$ cat config.mk
export PLATFORM = ihp-sg13g2
export DESIGN_NAME = bcd_conv_sched
export DESIGN_NICKNAME = d
export VERILOG_FILES = /design/src/rtl/bcd_conv_sched.sv
export SDC_FILE = /design/constraint.sdc
export NUM_CORES = 1
export LEC_CHECK = 0
export ABC_AREA = 1
export BUFFER_PORTS_ARGS = -buffer_cell sg13g2_buf_2
export CAP_MARGIN = 0
export CORE_ASPECT_RATIO = 1.75
export CORE_MARGIN = 25
export CORE_UTILIZATION = 45
export DETAILED_ROUTE_END_ITERATION = 8
export PLACE_DENSITY = 0.76
export SLEW_MARGIN = 20
export SYNTH_ARGS = -nofsm -noshare
export SYNTH_HDL_FRONTEND = slang
export SYNTH_HIERARCHICAL = 1
export SYNTH_SLANG_ARGS = --single-unit
$ cat constraint.sdc
create_clock -name clk -period 0.9 [get_ports clk]
set_input_delay 0.225 -clock clk [delete_from_list [all_inputs] [get_ports clk]]
set_output_delay 0.225 -clock clk [all_outputs]
set_load 0.05 [all_outputs]
$ cat src/rtl/bcd_conv_sched.sv
// Shared round-robin binary-to-BCD (double-dabble) converter for the countdown displays.
// Build option: define LEADING_ZERO_BLANK_EN to blank leading zero digits with code 4'hF.

// Handshake properties for the converter outputs, kept apart from the datapath.
module bcd_conv_sched_chk #(
    parameter int N_REQ = 2
) (
    input  logic             clk,
    input  logic             rst_n,
    input  logic [N_REQ-1:0] gnt,
    input  logic             busy,
    input  logic             done
);

    a_gnt_onehot: assert property (@(posedge clk) disable iff (!rst_n) $onehot0(gnt));
    a_gnt_busy:   assert property (@(posedge clk) disable iff (!rst_n) (|gnt) |-> busy);
    a_done_busy:  assert property (@(posedge clk) disable iff (!rst_n) done |-> busy);
    a_done_pulse: assert property (@(posedge clk) disable iff (!rst_n) done |=> !done);
    a_gnt_pulse:  assert property (@(posedge clk) disable iff (!rst_n) (|gnt) |=> (gnt == {N_REQ{1'b0}}));

endmodule

module bcd_conv_sched #(
    parameter int N_REQ = 2,
    parameter int ID_W  = 2
) (
    input  logic                 clk,
    input  logic                 rst_n,
    input  logic [N_REQ-1:0]     req,
    input  logic [8*N_REQ-1:0]   req_data,
    output logic [N_REQ-1:0]     gnt,
    output logic                 busy,
    output logic                 done,
    output logic [ID_W-1:0]      done_id,
    output logic [3:0]           hundreds,
    output logic [3:0]           tens,
    output logic [3:0]           units
);

    typedef enum logic [2:0] {
        ST_IDLE  = 3'd0,
        ST_LOAD  = 3'd1,
        ST_SHIFT = 3'd2,
        ST_DONE  = 3'd3
    } state_t;

`ifdef LEADING_ZERO_BLANK_EN
    localparam logic [3:0] HUN_RST = 4'hF;
    localparam logic [3:0] TEN_RST = 4'hF;
`else
    localparam logic [3:0] HUN_RST = 4'h0;
    localparam logic [3:0] TEN_RST = 4'h0;
`endif

    state_t           state_r;
    logic [ID_W-1:0]  winner_r;
    logic [ID_W-1:0]  last_r;
    logic [ID_W-1:0]  done_id_r;
    logic [N_REQ-1:0] gnt_r;
    logic             busy_r;
    logic             done_r;
    logic [3:0]       hun_r;
    logic [3:0]       ten_r;
    logic [3:0]       uni_r;
    logic [19:0]      sr_r;
    logic [2:0]       cnt_r;

    logic             any_req_s;
    logic [ID_W-1:0]  winner_s;
    logic [N_REQ-1:0] gnt_nxt_s;
    int               best_dist_s;
    int               dist_s;
    logic [7:0]       op_sel_s;
    logic [19:0]      sr_adj_s;
    logic [19:0]      sr_nxt_s;
    logic [3:0]       hun_raw_s;
    logic [3:0]       ten_raw_s;
    logic [3:0]       uni_raw_s;
    logic [3:0]       hun_s;
    logic [3:0]       ten_s;

    function automatic logic [3:0] add3(input logic [3:0] nib);
        if (nib > 4'd4) begin
            return nib + 4'd3;
        end else begin
            return nib;
        end
    endfunction

    // Round-robin pick: requester with the smallest circular distance past the last one served.
    always_comb begin
        any_req_s   = |req;
        winner_s    = last_r;
        best_dist_s = N_REQ;
        dist_s      = 0;
        for (int i = 0; i < N_REQ; i++) begin
            dist_s = (i + N_REQ - 1 - int'(last_r)) % N_REQ;
            if (req[i] && (dist_s < best_dist_s)) begin
                best_dist_s = dist_s;
                winner_s    = ID_W'(i);
            end else begin
                best_dist_s = best_dist_s;
            end
        end
    end

    // Grant vector for the pending winner and operand mux for the registered winner.
    always_comb begin
        gnt_nxt_s = {N_REQ{1'b0}};
        op_sel_s  = 8'd0;
        for (int i = 0; i < N_REQ; i++) begin
            if (winner_s == ID_W'(i)) begin
                gnt_nxt_s[i] = 1'b1;
            end else begin
                gnt_nxt_s[i] = 1'b0;
            end
            if (winner_r == ID_W'(i)) begin
                op_sel_s = req_data[8*i +: 8];
            end else begin
                op_sel_s = op_sel_s;
            end
        end
    end

    // One double-dabble step on {hundreds,tens,units,operand}; nibble tests use pre-add values.
    always_comb begin
        sr_adj_s  = {add3(sr_r[19:16]), add3(sr_r[15:12]), add3(sr_r[11:8]), sr_r[7:0]};
        sr_nxt_s  = sr_adj_s << 5'd1;
        hun_raw_s = sr_nxt_s[19:16];
        ten_raw_s = sr_nxt_s[15:12];
        uni_raw_s = sr_nxt_s[11:8];
`ifdef LEADING_ZERO_BLANK_EN
        if (hun_raw_s == 4'd0) begin
            hun_s = 4'hF;
        end else begin
            hun_s = hun_raw_s;
        end
        if ((hun_raw_s == 4'd0) && (ten_raw_s == 4'd0)) begin
            ten_s = 4'hF;
        end else begin
            ten_s = ten_raw_s;
        end
`else
        hun_s = hun_raw_s;
        ten_s = ten_raw_s;
`endif
    end

    // Control FSM; every handshake and digit output is driven from a register.
    always_ff @(posedge clk or negedge rst_n) begin
        if (!rst_n) begin
            state_r   <= ST_IDLE;
            winner_r  <= {ID_W{1'b0}};
            last_r    <= ID_W'(N_REQ - 1);
            gnt_r     <= {N_REQ{1'b0}};
            busy_r    <= 1'b0;
            done_r    <= 1'b0;
            done_id_r <= {ID_W{1'b0}};
            hun_r     <= HUN_RST;
            ten_r     <= TEN_RST;
            uni_r     <= 4'd0;
            sr_r      <= 20'd0;
            cnt_r     <= 3'd0;
        end else begin
            case (state_r)
                ST_IDLE: begin
                    done_r <= 1'b0;
                    if (any_req_s) begin
                        winner_r <= winner_s;
                        gnt_r    <= gnt_nxt_s;
                        busy_r   <= 1'b1;
                        state_r  <= ST_LOAD;
                    end else begin
                        gnt_r    <= {N_REQ{1'b0}};
                        busy_r   <= 1'b0;
                        state_r  <= ST_IDLE;
                    end
                end
                ST_LOAD: begin
                    sr_r    <= {12'd0, op_sel_s};
                    cnt_r   <= 3'd0;
                    last_r  <= winner_r;
                    gnt_r   <= {N_REQ{1'b0}};
                    state_r <= ST_SHIFT;
                end
                ST_SHIFT: begin
                    sr_r  <= sr_nxt_s;
                    cnt_r <= cnt_r + 3'd1;
                    if (cnt_r == 3'd7) begin
                        state_r   <= ST_DONE;
                        done_r    <= 1'b1;
                        done_id_r <= winner_r;
                        hun_r     <= hun_s;
                        ten_r     <= ten_s;
                        uni_r     <= uni_raw_s;
                    end else begin
                        state_r   <= ST_SHIFT;
                    end
                end
                ST_DONE: begin
                    done_r  <= 1'b0;
                    busy_r  <= 1'b0;
                    state_r <= ST_IDLE;
                end
                default: begin
                    state_r <= ST_IDLE;
                    gnt_r   <= {N_REQ{1'b0}};
                    busy_r  <= 1'b0;
                    done_r  <= 1'b0;
                end
            endcase
        end
    end

    assign gnt      = gnt_r;
    assign busy     = busy_r;
    assign done     = done_r;
    assign done_id  = done_id_r;
    assign hundreds = hun_r;
    assign tens     = ten_r;
    assign units    = uni_r;

    bcd_conv_sched_chk #(.N_REQ(N_REQ)) u_chk (
        .clk   (clk),
        .rst_n (rst_n),
        .gnt   (gnt_r),
        .busy  (busy_r),
        .done  (done_r)
    );

endmodule

* Word level (Yosys, flattened, before mapping)
Index checks and enable logic that the tools add are counted.
** Cells by class
- $add $sub $neg :: 6
- $lt $le $gt $ge :: 5
- Equal/unequal tests :: 7
- Muxes and demuxes :: 21
- Bitwise gates (word level) :: 3
- Reduce and logical (&&, ||, !) cells :: 12
** Operators by type and width (count)
- one-hot mux 20 bit (2 select lines) :: 1
- < comparator 2 x 32 -> 1 bit :: 1
- two-way mux 32 bit :: 1
- two-way mux 8 bit :: 2
- greater-than comparator 4 x 3 -> 1 bit, second input constant :: 3
- one-hot mux 3 bit (3 select lines) :: 1
- adder 4 x 2 -> 4 bit, second input constant :: 2
- two-way mux 4 bit :: 2
- == test 3 x 2 -> 1 bit, second input constant :: 2
- two-way mux 1 bit :: 6
- two-way mux 2 bit :: 3
- one-hot mux 3 bit (2 select lines) :: 1
- AND reduction 2 bit :: 3
- OR reduction 2 bit :: 3
- == test 2 x 1 -> 1 bit, second input constant :: 2
- zero test 2 bit :: 2
- one-hot mux 1 bit (2 select lines) :: 2
- one-hot mux 2 bit (2 select lines) :: 1
- adder 3 x 1 -> 3 bit, second input constant :: 1
- adder 3 x 2 -> 3 bit, second input constant :: 1
- == test 3 x 1 -> 1 bit, second input constant :: 1
- == test 3 bit, second input constant :: 1
- zero test 3 bit :: 1
- < comparator 2 x 3 -> 1 bit, second input constant :: 1
- 8 further kinds :: 10
** Word-level totals
- Bits in registers :: 48
- Output and inout bits :: 18
- Word-level logic and storage cells :: 66

* Logic depth before layout (Yosys ltp)
Gate-level depths: netlist (run 1).
- Word-level depth :: 12
- Depth in mapped cells :: 9
- Gate-level depth less buffers :: 9

* Worst setup path before layout (run 1)
No wires, ideal clock.
- Kind :: register to register
- From :: register state_r[1]
- To :: register hun_r[1] (netlist: hundreds[1])
- Arrival time :: 0.764 ns
- Required time :: 0.773 ns
- Setup slack :: 0.009 ns
- Cell stages (with the launch flop) :: 10
- Buffers on the path :: 1
- Period minus slack after synthesis :: 0.891 ns
- Cell sequence :: dfrbpq_1 > inv_2 > nor2_2 > inv_2 > nor2_2 > nand2_2 > inv_4 > buf_8 > nand2_1 > o21ai_1
** Between the ends
- Longest elaborated chain between the ends :: 2
** RTL lines
- start, declared :: RTL line 55 : state_t state_r;
- start signal, assigned :: RTL line 152 : state_r <= ST_IDLE;
- start signal, assigned :: RTL line 172 : state_r <= ST_LOAD;
- start signal, assigned :: RTL line 176 : state_r <= ST_IDLE;
- == test 3 x 2 -> 1 bit :: RTL line 165 : case (state_r)
- AND reduction 2 bit (no line)
- end signal, assigned :: RTL line 193 : hun_r <= hun_s;
- end, declared :: RTL line 62 : logic [3:0] hun_r;
No other way between the ends.
A chain may end at the register's enable or synchronous reset.

* Worst setup path in the final report (run 1)
- From :: register state_r[1]
- To :: register done_id_r[0] (netlist: done_id[0])
** Between the ends
- Longest elaborated chain between the ends :: 2
** RTL lines
- == test 3 x 2 -> 1 bit :: RTL line 165
- AND reduction 2 bit (no line)
- end signal, assigned :: RTL line 158 : done_id_r <= {ID_W{1'b0}};
- end signal, assigned :: RTL line 192 : done_id_r <= winner_r;
- end, declared :: RTL line 58 : logic [ID_W-1:0] done_id_r;
No other way between the ends.

==> qor.csv, run 1 <==
stage,metric,value,unit
worst_setup_path,WP data required,1.00,ns
sta,max-slew violation count,0,
run_status,status,"finished, violations left",
die,Die W,120,um
place,Post-Place Cells,285,
route,Antenna Nets Post-Route,0,
sta,clock skew,0.00292,ns
global_routing,initial antenna violation count,0,
global_routing,pin count of the biggest net entering global routing,9,
die,die footprint,0.0205,mm2
synth,Syn Inst Count,222,
worst_setup_path,Critical Path End Type,flop,
clock_network,TritonCTS Buffers,9,
synth,"Avg Cell Area, Syn",17.2,um2
layout,share of layout cells above drive strength 1,29.7,%
worst_setup_path,CP max-delay cell,dfrbpq_2,
route,# DRC,0,
global_routing,vias in the first global route,1755,
sta,Slew @ Worst Pin,0.204,ns
worst_setup_path,crit path max fanout,5,
route,wl on Metal2,4230,um
die,core region area,0.00804,mm2
place,IO Port Bufs,37,
synth,Syn. warnings,3,
sta,Final period util,100,%
synth,synthesis-stage register bit count,47,
run_status,failing checks,negative setup slack,
global_routing,GR Util All Layers,5.04,%
clock_network,clk slew on worst S/H paths,0.04,ns
die,row cnt,31,
die,Tapcells,0,
die,Die Ht,172,um
route,top sig layer,Metal4,
layout,post-layout util,59.2,%
job,max-cap violation count,0,
place,Final HPWL DP,5590,um
synth,post-synth top area share,60.5,%
worst_setup_path,Setup CP Type,reg2reg,
global_routing,GR Overflow Total,0,
power,Leak Pwr,232,nW
synth,"count leader, synth",nand2_1,
route,Metal4 WL,190,um
global_routing,first-pass GRT wire length,11000,um
clock_network,CTS tree,built,
synth,Synth Net Count,242,
power,Total Power,0.00803,W
route,vias per cell,5.63,
layout,n_diodes,0,
clock_network,clock insertion delay at the later pin of the skew report,0.22,ns
power,sw frac,31.6,%
clock_network,Longest Clk Path Bufs,2,
hold_path,worst hold path type,in2reg,
route,TritonRoute pass-1 iters,4,
synth,cell taking the most area after synthesis,dfrbpq_1,
die,initial core utilization,47.3,%
worst_setup_path,r2r setup slk,-0.004,ns
synth,Post-synth top flop,dfrbpq_1,
route,WL Metal3,2670,um
layout,P&R area growth vs syn,25.1,%
place,Setup WS pre-CTS,-0.0326,ns
place,routability cong.,0.501,
worst_setup_path,startpoint types,flop,
route,Routed WL per cell,23.4,um
synth,cell area after synthesis,0.00381,mm2
clock_network,clk sink count,47,
route,Post-Route WL,7090,um
clock_network,root buffer cell,buf_4,
worst_setup_path,crit path DAT,1.00,ns
power,maximum vdd ir drop,14.8,mV
synth,synth cell count leaders,"nand2_1, dfrbpq_1, o21ai_1",
sta,Final Worst Setup Slack,-0.00427,ns
power,Psw,0.00254,W
power,internal power,0.00550,W
power,power density cells,1690,mW/mm2
power,power share of the clock group,9.9,%
sta,unrepaired setup endpoints after global routing,true,
synth,Yosys cell types,23,
power,Comb pwr share,36.0,%
route,DR iter-0 viols,120,
synth,main area contributors after synthesis,"dfrbpq_1, nand2_1, o21ai_1, a22oi_1, inv_1",
layout,fin nets,324,
die,IO Pins,38,
route,vias,1707,
worst_setup_path,CP Cell Sequence,inv_2 -> nor2_2 -> inv_2 -> nor2_2 -> nand2_2 -> buf_4 -> buf_8 -> o21ai_1,
sta,Achievable Freq,1110,MHz
worst_setup_path,biggest cell delay along the critical path,0.20,ns
layout,fin cells,303,
sta,Setup Viol. Count Final,1,
synth,register area share after synthesis,60.5,%
sta,worst rel slew slack,91.9,%
sta,max-fanout violation count,0,
sta,fin crit period,0.904,ns
sta,"Hold Vio Cnt, Final",0,
sta,Hold Slack,0.215,ns
clock_network,H-tree depth,3,
power,Seq pwr share,54.1,%
[cell type report]
cell class | instances | area (um2)
fillers | 445 | 3280
inverters | 23 | 138
clock buffers | 9 | 131
clock inverters | 1 | 5.44
repair buffers | 76 | 820
flip-flops and latches | 47 | 2310
multi-input cells | 147 | 1360
[sequential cells by signal, indices dropped and copies added (netlist names)]
| signal | cells |
|---|---|
| state_r | 2 |
| units | 4 |
| hundreds | 4 |
| busy | 1 |
| gnt | 2 |
| last_r | 2 |
| tens | 4 |
| sr_r | 20 |
| done | 1 |
| cnt_r | 3 |
| done_id | 2 |
| winner_r | 2 |
[layer usage]
layer   up-vias  global-route usage (%)
Metal5        -                       0
Metal4        0                  0.0698
Metal3       31                    6.69
Metal2      744                    14.4
Metal1      932                       -
[path summary, 6_finish.rpt]
| check | from | endpoint | cells after the start |
|---|---|---|---|
| max reg2reg | state_r[1] | done_id[0] | 8 |
| min reg2reg | done_id[1] | done_id[1] | 2 |
| max in group asynchronous | rst_n | last_r[1] | 2 |
| min in group asynchronous | rst_n | cnt_r[1] | 2 |
| min | req_data[14] | sr_r[6] | 3 |
| max | state_r[1] | done_id[0] | 8 |
[what timing repair did]
item | in CTS | in global routing
gates resized for setup | 3 | 27
hold buffers | 0 | 0
setup endpoints to repair | 23 | 35
setup buffers | 2 | 6
pin swaps | 1 | 3
[cells by family (layout without fill, tap and decap cells)]
family | after synthesis | in the layout | share of synthesized area [%]
DFF | 47 | 47 | 60.5
muxes | 3 | 3 | 1.43
AOI/OAI and AO/OA | 51 | 51 | 12.9
xor gates and xnor gates | 5 | 5 | 1.91
and+or+nand+nor | 88 | 88 | 17.9
buffers and inverters | 28 | 109 | 5.38
[power groups by stage]
stage / Combinational [W] / Clock (W) / Sequential, W
floorplan: 0.00124 / 0 / 0.00485
global placement: 0.00262 / 0 / 0.00435
detailed placement: 0.00269 / 0 / 0.00437
CTS: 0.00273 / 0.000822 / 0.00434
global route: 0.00319 / 0.000888 / 0.00441
finish: 0.00289 / 0.000795 / 0.00435
[placed cells by master (no fill, tap or decap)]
| cell type | netlist | routed |
|---|---|---|
| a21o_1 | 1 | 1 |
| a21oi_1 | 11 | 9 |
| a21oi_2 | 0 | 2 |
| a22oi_1 | 15 | 15 |
| and2_1 | 1 | 1 |
| buf_1 | 1 | 23 |
| buf_16 | 0 | 2 |
| buf_2 | 1 | 41 |
| buf_4 | 2 | 14 |
| buf_8 | 1 | 5 |
| dfrbpq_1 | 47 | 45 |
| dfrbpq_2 | 0 | 2 |
| inv_1 | 19 | 19 |
| inv_2 | 3 | 4 |
| inv_4 | 1 | 1 |
| mux2_1 | 3 | 3 |
| nand2_1 | 59 | 47 |
| nand2_2 | 1 | 13 |
| nand2b_1 | 2 | 2 |
| nand3_1 | 5 | 5 |
| nor2_1 | 11 | 9 |
| nor2_2 | 4 | 6 |
| nor2b_1 | 3 | 3 |
| nor3_1 | 2 | 2 |
| o21ai_1 | 24 | 24 |
| xnor2_1 | 5 | 5 |
[worst max-delay path, delay by kind of cell (launching register included)]
| kind | cells | cell delay [ns] |
|---|---|---|
| AND/OR/NAND/NOR | 3 | 0.24 |
| AO/OA/AOI/OAI | 1 | 0.08 |
| buffers and inverters | 4 | 0.25 |
| flip-flops | 1 | 0.20 |
[metrics by stage]
| stage | setup TNS (ns) | instance area (um2) |
|---|---|---|
| after floorplan | 0 | 3810 |
| after global placement | -0.117 | 4400 |
| after detailed placement | -0.161 | 4400 |
| after CTS | 0 | 4560 |
| after global routing | -0.617 | 4760 |
| final | -0.00427 | 4760 |
Power figures use the tool's default switching activity.
==> inputs of run 2 (changes only) <==
--- a/config.mk
+++ b/config.mk
@@ -10,9 +10,9 @@
 export CAP_MARGIN = 0
 export CORE_ASPECT_RATIO = 1.75
 export CORE_MARGIN = 25
-export CORE_UTILIZATION = 45
+export CORE_UTILIZATION = 50
 export DETAILED_ROUTE_END_ITERATION = 8
-export PLACE_DENSITY = 0.76
+export PLACE_DENSITY = 0.83
 export SLEW_MARGIN = 20
 export SYNTH_ARGS = -nofsm -noshare
 export SYNTH_HDL_FRONTEND = slang
==> qor.csv, run 2 (synthesis results as in run 1) <==
stage,metric,value,unit,change
route,Antenna Nets Post-Route,0,,unchanged
layout,post-layout util,62.7,%,+3.5 points
clock_network,clock insertion delay at the later pin of the skew report,0.23,ns,about the same
sta,unrepaired setup endpoints after global routing,true,,
global_routing,first-pass GRT wire length,10500,um,-4.6%
sta,Hold Slack,0.214,ns,-0.000341 ns
worst_setup_path,crit path DAT,1.03,ns,+0.03 ns
die,die footprint,0.0192,mm2,-6.5%
layout,"Most flops, register",sr_r,,
place,Final HPWL DP,5330,um,-4.6%
clock_network,CTS tree,built,,
sta,max-slew violation count,0,,unchanged
route,vias per cell,5.60,,-0.63%
layout,most frequent cells in the layout,"nand2_1, dfrbpq_1, buf_2",,
worst_setup_path,WP data required,1.02,ns,+0.02 ns
global_routing,GR Metal2 Demand/Resource,15.3,%,+0.94 points
route,# DRC,0,,unchanged
worst_setup_path,startpoint types,flop,,
route,TritonRoute pass-1 iters,4,,unchanged
clock_network,root buffer cell,buf_4,,
sta,total negative setup slack,-0.0265,ns,-0.0222 ns
sta,"Hold Vio Cnt, Final",0,,unchanged
die,initial core utilization,51.4,%,+4.1 points
layout,P&R area growth vs syn,21.9,%,
clock_network,Longest Clk Path Bufs,2,,unchanged
place,routability cong.,0.462,,-7.8%
layout,fin nets,322,,-0.62%
global_routing,initial antenna violation count,0,,unchanged
route,DR iter-0 viols,111,,-7.5%
power,Psw,0.00250,W,-1.5%
die,core region area,0.00740,mm2,-8.0%
global_routing,GR Util All Layers,5.07,%,+0.030 points
sta,Final period util,101,%,+0.76 points
power,power share of the clock group,10.2,%,+0.3 points
sta,worst rel slew slack,92.2,%,+0.34 points
power,power density cells,1700,mW/mm2,+0.71%
layout,"commonest non-fill, non-tap cell in the layout",nand2_1,,
worst_setup_path,Critical Path End Type,flop,,
worst_setup_path,crit path max fanout,4,,-1
die,Die Ht,165,um,-3.6%
global_routing,grt Metal4 use,0.0502,%,-0.020 points
sta,max-fanout violation count,0,,unchanged
route,Post-Route WL,6850,um,-3.4%
place,IO Port Bufs,37,,unchanged
clock_network,TritonCTS Buffers,9,,unchanged
sta,clock skew,0.00326,ns,+0.000345 ns
die,Tapcells,0,,unchanged
power,sw frac,31.7,%,+0.13 points
power,Seq pwr share,55.1,%,+1.0 points
global_routing,pin count of the biggest net entering global routing,9,,unchanged
route,WL Metal3,2540,um,-4.8%
sta,Achievable Freq,1100,MHz,-0.75%
die,Die W,116,um,-3.0%
route,vias,1685,,-1.3%
sta,Slew @ Worst Pin,0.195,ns,-0.00862 ns
clock_network,clk sink count,47,,unchanged
layout,Largest register FFs,20,,unchanged
worst_setup_path,Setup CP Type,reg2reg,,
route,Routed WL per cell,22.8,um,-2.7%
layout,n_diodes,0,,unchanged
global_routing,Metal3 Track Usage GR,6.25,%,-0.44 points
sta,Final Worst Setup Slack,-0.0111,ns,-0.00686 ns
route,Metal4 WL,220,um,+16%
clock_network,clk slew on worst S/H paths,0.04,ns,about the same
die,IO Pins,38,,unchanged
power,Leak Pwr,202,nW,-13%
run_status,failing checks,negative setup slack,,
global_routing,vias in the first global route,1681,,-4.2%
global_routing,GR Overflow Total,0,,unchanged
route,wl on Metal2,4090,um,-3.3%
run_status,status,"finished, violations left",,
die,row cnt,30,,-3.2%
clock_network,H-tree depth,3,,unchanged
power,Comb pwr share,34.7,%,-1.3 points
global_routing,Top Usage Layer GRT,Metal2,,
power,internal power,0.00538,W,-2.0%
sta,fin crit period,0.911,ns,+0.00686 ns
sta,Setup Viol. Count Final,5,,+4
power,maximum vdd ir drop,13.2,mV,-10%
hold_path,worst hold path type,in2reg,,
job,max-cap violation count,0,,unchanged
layout,share of layout cells above drive strength 1,27.9,%,-1.8 points
clock_network,CTS Hold Bufs,0,,unchanged
## run 2: what timing repair did
| item | CTS | global route |
|---|---|---|
| setup buffers | 0 | 8 |
| setup endpoints to repair | 1 | 37 |
| resized for setup | 1 | 21 |
| pin swaps | 0 | 5 |
## run 2: worst paths after layout
kind | cells past startpoint | start | endpoint | slack, ns
setup / recovery | 7 | state_r[1] | units[3] | -0.01
hold / removal | 3 | req_data[12] | sr_r[4] | 0.21
setup reg to reg | 7 | state_r[1] | units[3] | -0.01
hold reg to reg | 2 | sr_r[12] | sr_r[12] | 0.30
max in group asynchronous | 3 | rst_n | done_id[0] | 0.39
min in group asynchronous | 1 | rst_n | hundreds[1] | 0.25
## run 2: area by class of cell
class / instances / area (um2)
fill: 377 / 2760
sequential: 47 / 2310
clock buffer: 9 / 131
clock inverter: 1 / 5.44
timing repair buffer: 74 / 720
multi-input combinational: 147 / 1340
inverter: 23 / 142
## run 2: worst max-delay path: stages (launching register included)
cell and delay (ns):
dfrbpq_2 0.21, inv_4 0.03, nor2_2 0.07, inv_2 0.04, nor2_2 0.08, nand2_2 0.12, buf_2 0.13, mux2_1 0.13
## run 2: metrics by stage
stage,instances,instance area (um2),setup slack (ns),power (W)
final,301,4640,-0.0111,0.00788
after floorplan,222,3810,0.00899,0.00609
after CTS,293,4500,0.00958,0.00780
after global placement,283,4370,0.0413,0.00689
after detailed placement,283,4370,0.0104,0.00699
after global routing,301,4640,-0.0809,0.00833
## run 2: per-layer routing
metal | vias to the layer above | share of wire, %
Metal2 | 716 | 60
Metal3 | 41 | 37
Metal4 | 0 | 3.2
Metal5 | - | 0
Metal1 | 928 | -
## run 2: power by group through the flow
stage          Sequential, W  Combinational (W)  Clock, W
5_1_grt              0.00442            0.00300  0.000906
6_report             0.00435            0.00274  0.000802
3_5_place_dp         0.00437            0.00262         0
3_3_place_gp         0.00435            0.00254         0
2_1_floorplan        0.00485            0.00124         0
4_1_cts              0.00433            0.00264  0.000825
==> inputs of run 3 (changes only) <==
--- a/config.mk
+++ b/config.mk
@@ -5,12 +5,11 @@
 export SDC_FILE = /design/constraint.sdc
 export NUM_CORES = 1
 export LEC_CHECK = 0
-export ABC_AREA = 1
 export BUFFER_PORTS_ARGS = -buffer_cell sg13g2_buf_2
 export CAP_MARGIN = 0
 export CORE_ASPECT_RATIO = 1.75
 export CORE_MARGIN = 25
-export CORE_UTILIZATION = 50
+export CORE_UTILIZATION = 51
 export DETAILED_ROUTE_END_ITERATION = 8
 export PLACE_DENSITY = 0.83
 export SLEW_MARGIN = 20
==> qor.csv, run 3 <==
stage,metric,value,unit,change
sta,Setup Viol. Count Final,0,,-5
sta,Final period util,94.4,%,-6.9 points
clock_network,clk sink count,47,,unchanged
place,Final HPWL DP,6300,um,+18%
synth,register area share after synthesis,53.1,%,-7.4 points
route,wl on Metal2,4910,um,+20%
layout,fill cell count,418,,+11%
worst_setup_path,Critical Path End Type,flop,,
synth,cell area after synthesis,0.00434,mm2,+14%
die,row cnt,31,,+3.3%
power,Leak Pwr,215,nW,+6.3%
global_routing,vias in the first global route,1950,,+16%
sta,max-slew violation count,0,,unchanged
route,TritonRoute pass-1 iters,4,,unchanged
synth,synth cell count leaders,"dfrbpq_1, o21ai_1, nor2_1",,
synth,Synth Net Count,273,,+13%
global_routing,GR Overflow Total,0,,unchanged
layout,fin cells,328,,+9.0%
route,WL Metal3,2950,um,+16%
sta,Achievable Freq,1180,MHz,+7.3%
route,vias,1946,,+15%
sta,worst rel slew slack,90.7,%,-1.5 points
synth,"count leader, synth",dfrbpq_1,,
hold_path,worst hold path type,in2reg,,
worst_setup_path,WP buf/inv,1,,-2
synth,Post-synth top flop,dfrbpq_1,,
die,core region area,0.00810,mm2,+9.4%
sta,total negative setup slack,0,ns,+0.0265 ns
route,Antenna Nets Post-Route,0,,unchanged
worst_setup_path,startpoint types,flop,,
layout,n_diodes,0,,unchanged
clock_network,CTS tree,built,,
route,top sig layer,Metal4,,
synth,cell taking the most area after synthesis,dfrbpq_1,,
route,DR iter-0 viols,105,,-5.4%
worst_setup_path,CP max-delay cell,dfrbpq_2,,
layout,register area,0.00231,mm2,about the same
layout,multi-input logic area,0.00183,mm2,+37%
worst_setup_path,crit path DAT,0.96,ns,-0.07 ns
global_routing,pin count of the biggest net entering global routing,9,,unchanged
synth,Syn. warnings,3,,unchanged
worst_setup_path,crit path max fanout,5,,+1
power,power density cells,1590,mW/mm2,-6.3%
route,Metal4 WL,147,um,-33%
clock_network,clk slew on worst S/H paths,0.05,ns,about the same
power,maximum vdd ir drop,11.3,mV,-15%
route,# DRC,0,,unchanged
die,die footprint,0.0206,mm2,+7.3%
sta,fin crit period,0.849,ns,-0.0617 ns
worst_setup_path,WP data required,1.01,ns,about the same
layout,"commonest non-fill, non-tap cell in the layout",dfrbpq_1,,
clock_network,clock insertion delay at the later pin of the skew report,0.23,ns,about the same
job,max-cap violation count,0,,unchanged
die,Tapcells,0,,unchanged
route,Post-Route WL,8010,um,+17%
sta,"Hold Vio Cnt, Final",0,,unchanged
clock_network,root buffer cell,buf_4,,
synth,synthesis-stage register bit count,47,,unchanged
sta,clock skew,0.00696,ns,+0.00369 ns
worst_setup_path,biggest cell delay along the critical path,0.19,ns,-0.02 ns
route,Routed WL per cell,24.4,um,+7.3%
sta,max-fanout violation count,0,,unchanged
global_routing,first-pass GRT wire length,12900,um,+23%
clock_network,CTS Hold Bufs,0,,unchanged
layout,most frequent cells in the layout,"dfrbpq_1, buf_2, o21ai_1",,
die,IO Pins,38,,unchanged
synth,Syn Inst Count,253,,+14%
place,Post-Place Cells,316,,+12%
worst_setup_path,"CP delay by family, top",simple AND/OR/NAND/NOR gates,,
synth,post-synth top area share,53.1,%,-7.4 points
layout,share of layout cells above drive strength 1,23.5,%,-4.4 points
place,IO Port Bufs,37,,unchanged
layout,final instance area,0.00516,mm2,+11%
clock_network,TritonCTS Buffers,9,,unchanged
place,Setup WS pre-CTS,0.0174,ns,+0.00702 ns
die,Die Ht,172,um,+4.0%
synth,Yosys cell types,25,,+8.7%
global_routing,GR Util All Layers,5.64,%,+0.57 points
synth,"Avg Cell Area, Syn",17.2,um2,about the same
layout,fin nets,349,,+8.4%
sta,Slew @ Worst Pin,0.234,ns,+0.0387 ns
worst_setup_path,r2r setup slk,0.05,ns,+0.06 ns
clock_network,Longest Clk Path Bufs,2,,unchanged
route,vias per cell,5.93,,+6.0%
layout,"Most flops, register",sr_r,,
global_routing,initial antenna violation count,0,,unchanged
sta,unrepaired setup endpoints after global routing,false,,
layout,post-layout util,63.7,%,+0.97 points
worst_setup_path,CP Cell Sequence,nand2b_2 -> nor2_2 -> buf_1 -> mux2_1,,
die,initial core utilization,53.6,%,+2.1 points
clock_network,H-tree depth,3,,unchanged
worst_setup_path,Setup CP Type,reg2reg,,
sta,Final Worst Setup Slack,0.0505,ns,+0.0617 ns
die,Die W,120,um,+3.2%
layout,Largest register FFs,20,,unchanged
layout,P&R area growth vs syn,18.8,%,
place,routability cong.,0.482,,+4.2%
run_status,status,completed,,
synth,main area contributors after synthesis,"dfrbpq_1, o21ai_1, mux2_1, a21oi_1, nor2_1",,
place,"Cell Area, Placed",0.00492,mm2,+13%
run 3: cell types whose count changed after synthesis, sizes merged, moves of 4 or more:
| cell | previous run | this run |
|---|---|---|
| inv | 23 | 11 |
| nor2 | 15 | 31 |
| nand2b | 2 | 12 |
| buf | 5 | 13 |
| o21ai | 24 | 36 |
| mux2 | 3 | 17 |
| nand2 | 60 | 7 |
| a22oi | 15 | 8 |
| nor2b | 3 | 15 |
| nand3 | 5 | 11 |
| xnor2 | 5 | 1 |
| a21oi | 11 | 28 |
| and2 | 1 | 6 |
run 3: routing by layer:
metal / vias up / GRT usage, %
Metal5: - / 0
Metal4: 0 / 0
Metal3: 24 / 7.18
Metal2: 858 / 16.6
Metal1: 1064 / -
run 3: worst register-to-register path, stage by stage (launching register included):
cell	delay, ns
dfrbpq_2	0.19
nand2b_2	0.12
nor2_2	0.13
buf_1	0.13
mux2_1	0.17
run 3: cell families (layout without fill, tap and decap cells):
family                 after synthesis  after routing  share of synthesized area, %
AO/OA/AOI/OAI                       75             75                          16.3
XOR/XNOR                             3              3                          1.00
buffers and inverters               24             99                          5.31
flip-flops                          47             47                          53.1
multiplexers                        17             17                          7.11
AND/OR/NAND/NOR                     87             87                          17.2
run 3: final timing paths:
path                       cells past startpoint        from          to
max                                            4  state_r[0]  done_id[1]
min                                            3      req[1]      gnt[1]
max reg2reg                                    4  state_r[0]  done_id[1]
min reg2reg                                    2   last_r[0]   last_r[0]
max in group asynchronous                      2       rst_n    units[3]
min in group asynchronous                      1       rst_n  done_id[0]
run 3: power by group:
part	total [W]	internal (W)	switching [W]
Combinational	0.00308	0.00133	0.00175
Clock	0.000800	0.000371	0.000429
Sequential	0.00433	0.00392	0.000409
Total	0.00820	0.00561	0.00259
run 3: what timing repair did:
item	in CTS	in global routing
hold endpoints to repair	0	0
setup endpoints to repair	0	27
gates resized for setup	0	20
setup buffers	0	3
run 3: stage by stage:
stage	hold slack [ns]	total power [W]
after detailed placement	0.288	0.00728
after CTS	0.194	0.00808
after floorplan	0.272	0.00635
after global routing	0.213	0.00869
after global placement	0.285	0.00717
final	0.200	0.00820
run 3: area by class of cell:
type,instances,share of cell area (%)
clock buffers,9,2.53
clock inverters,1,0.106
repair buffers,78,15.9
inverters,11,1.20
multi-input cells,182,35.5
flip-flops and latches,47,44.8
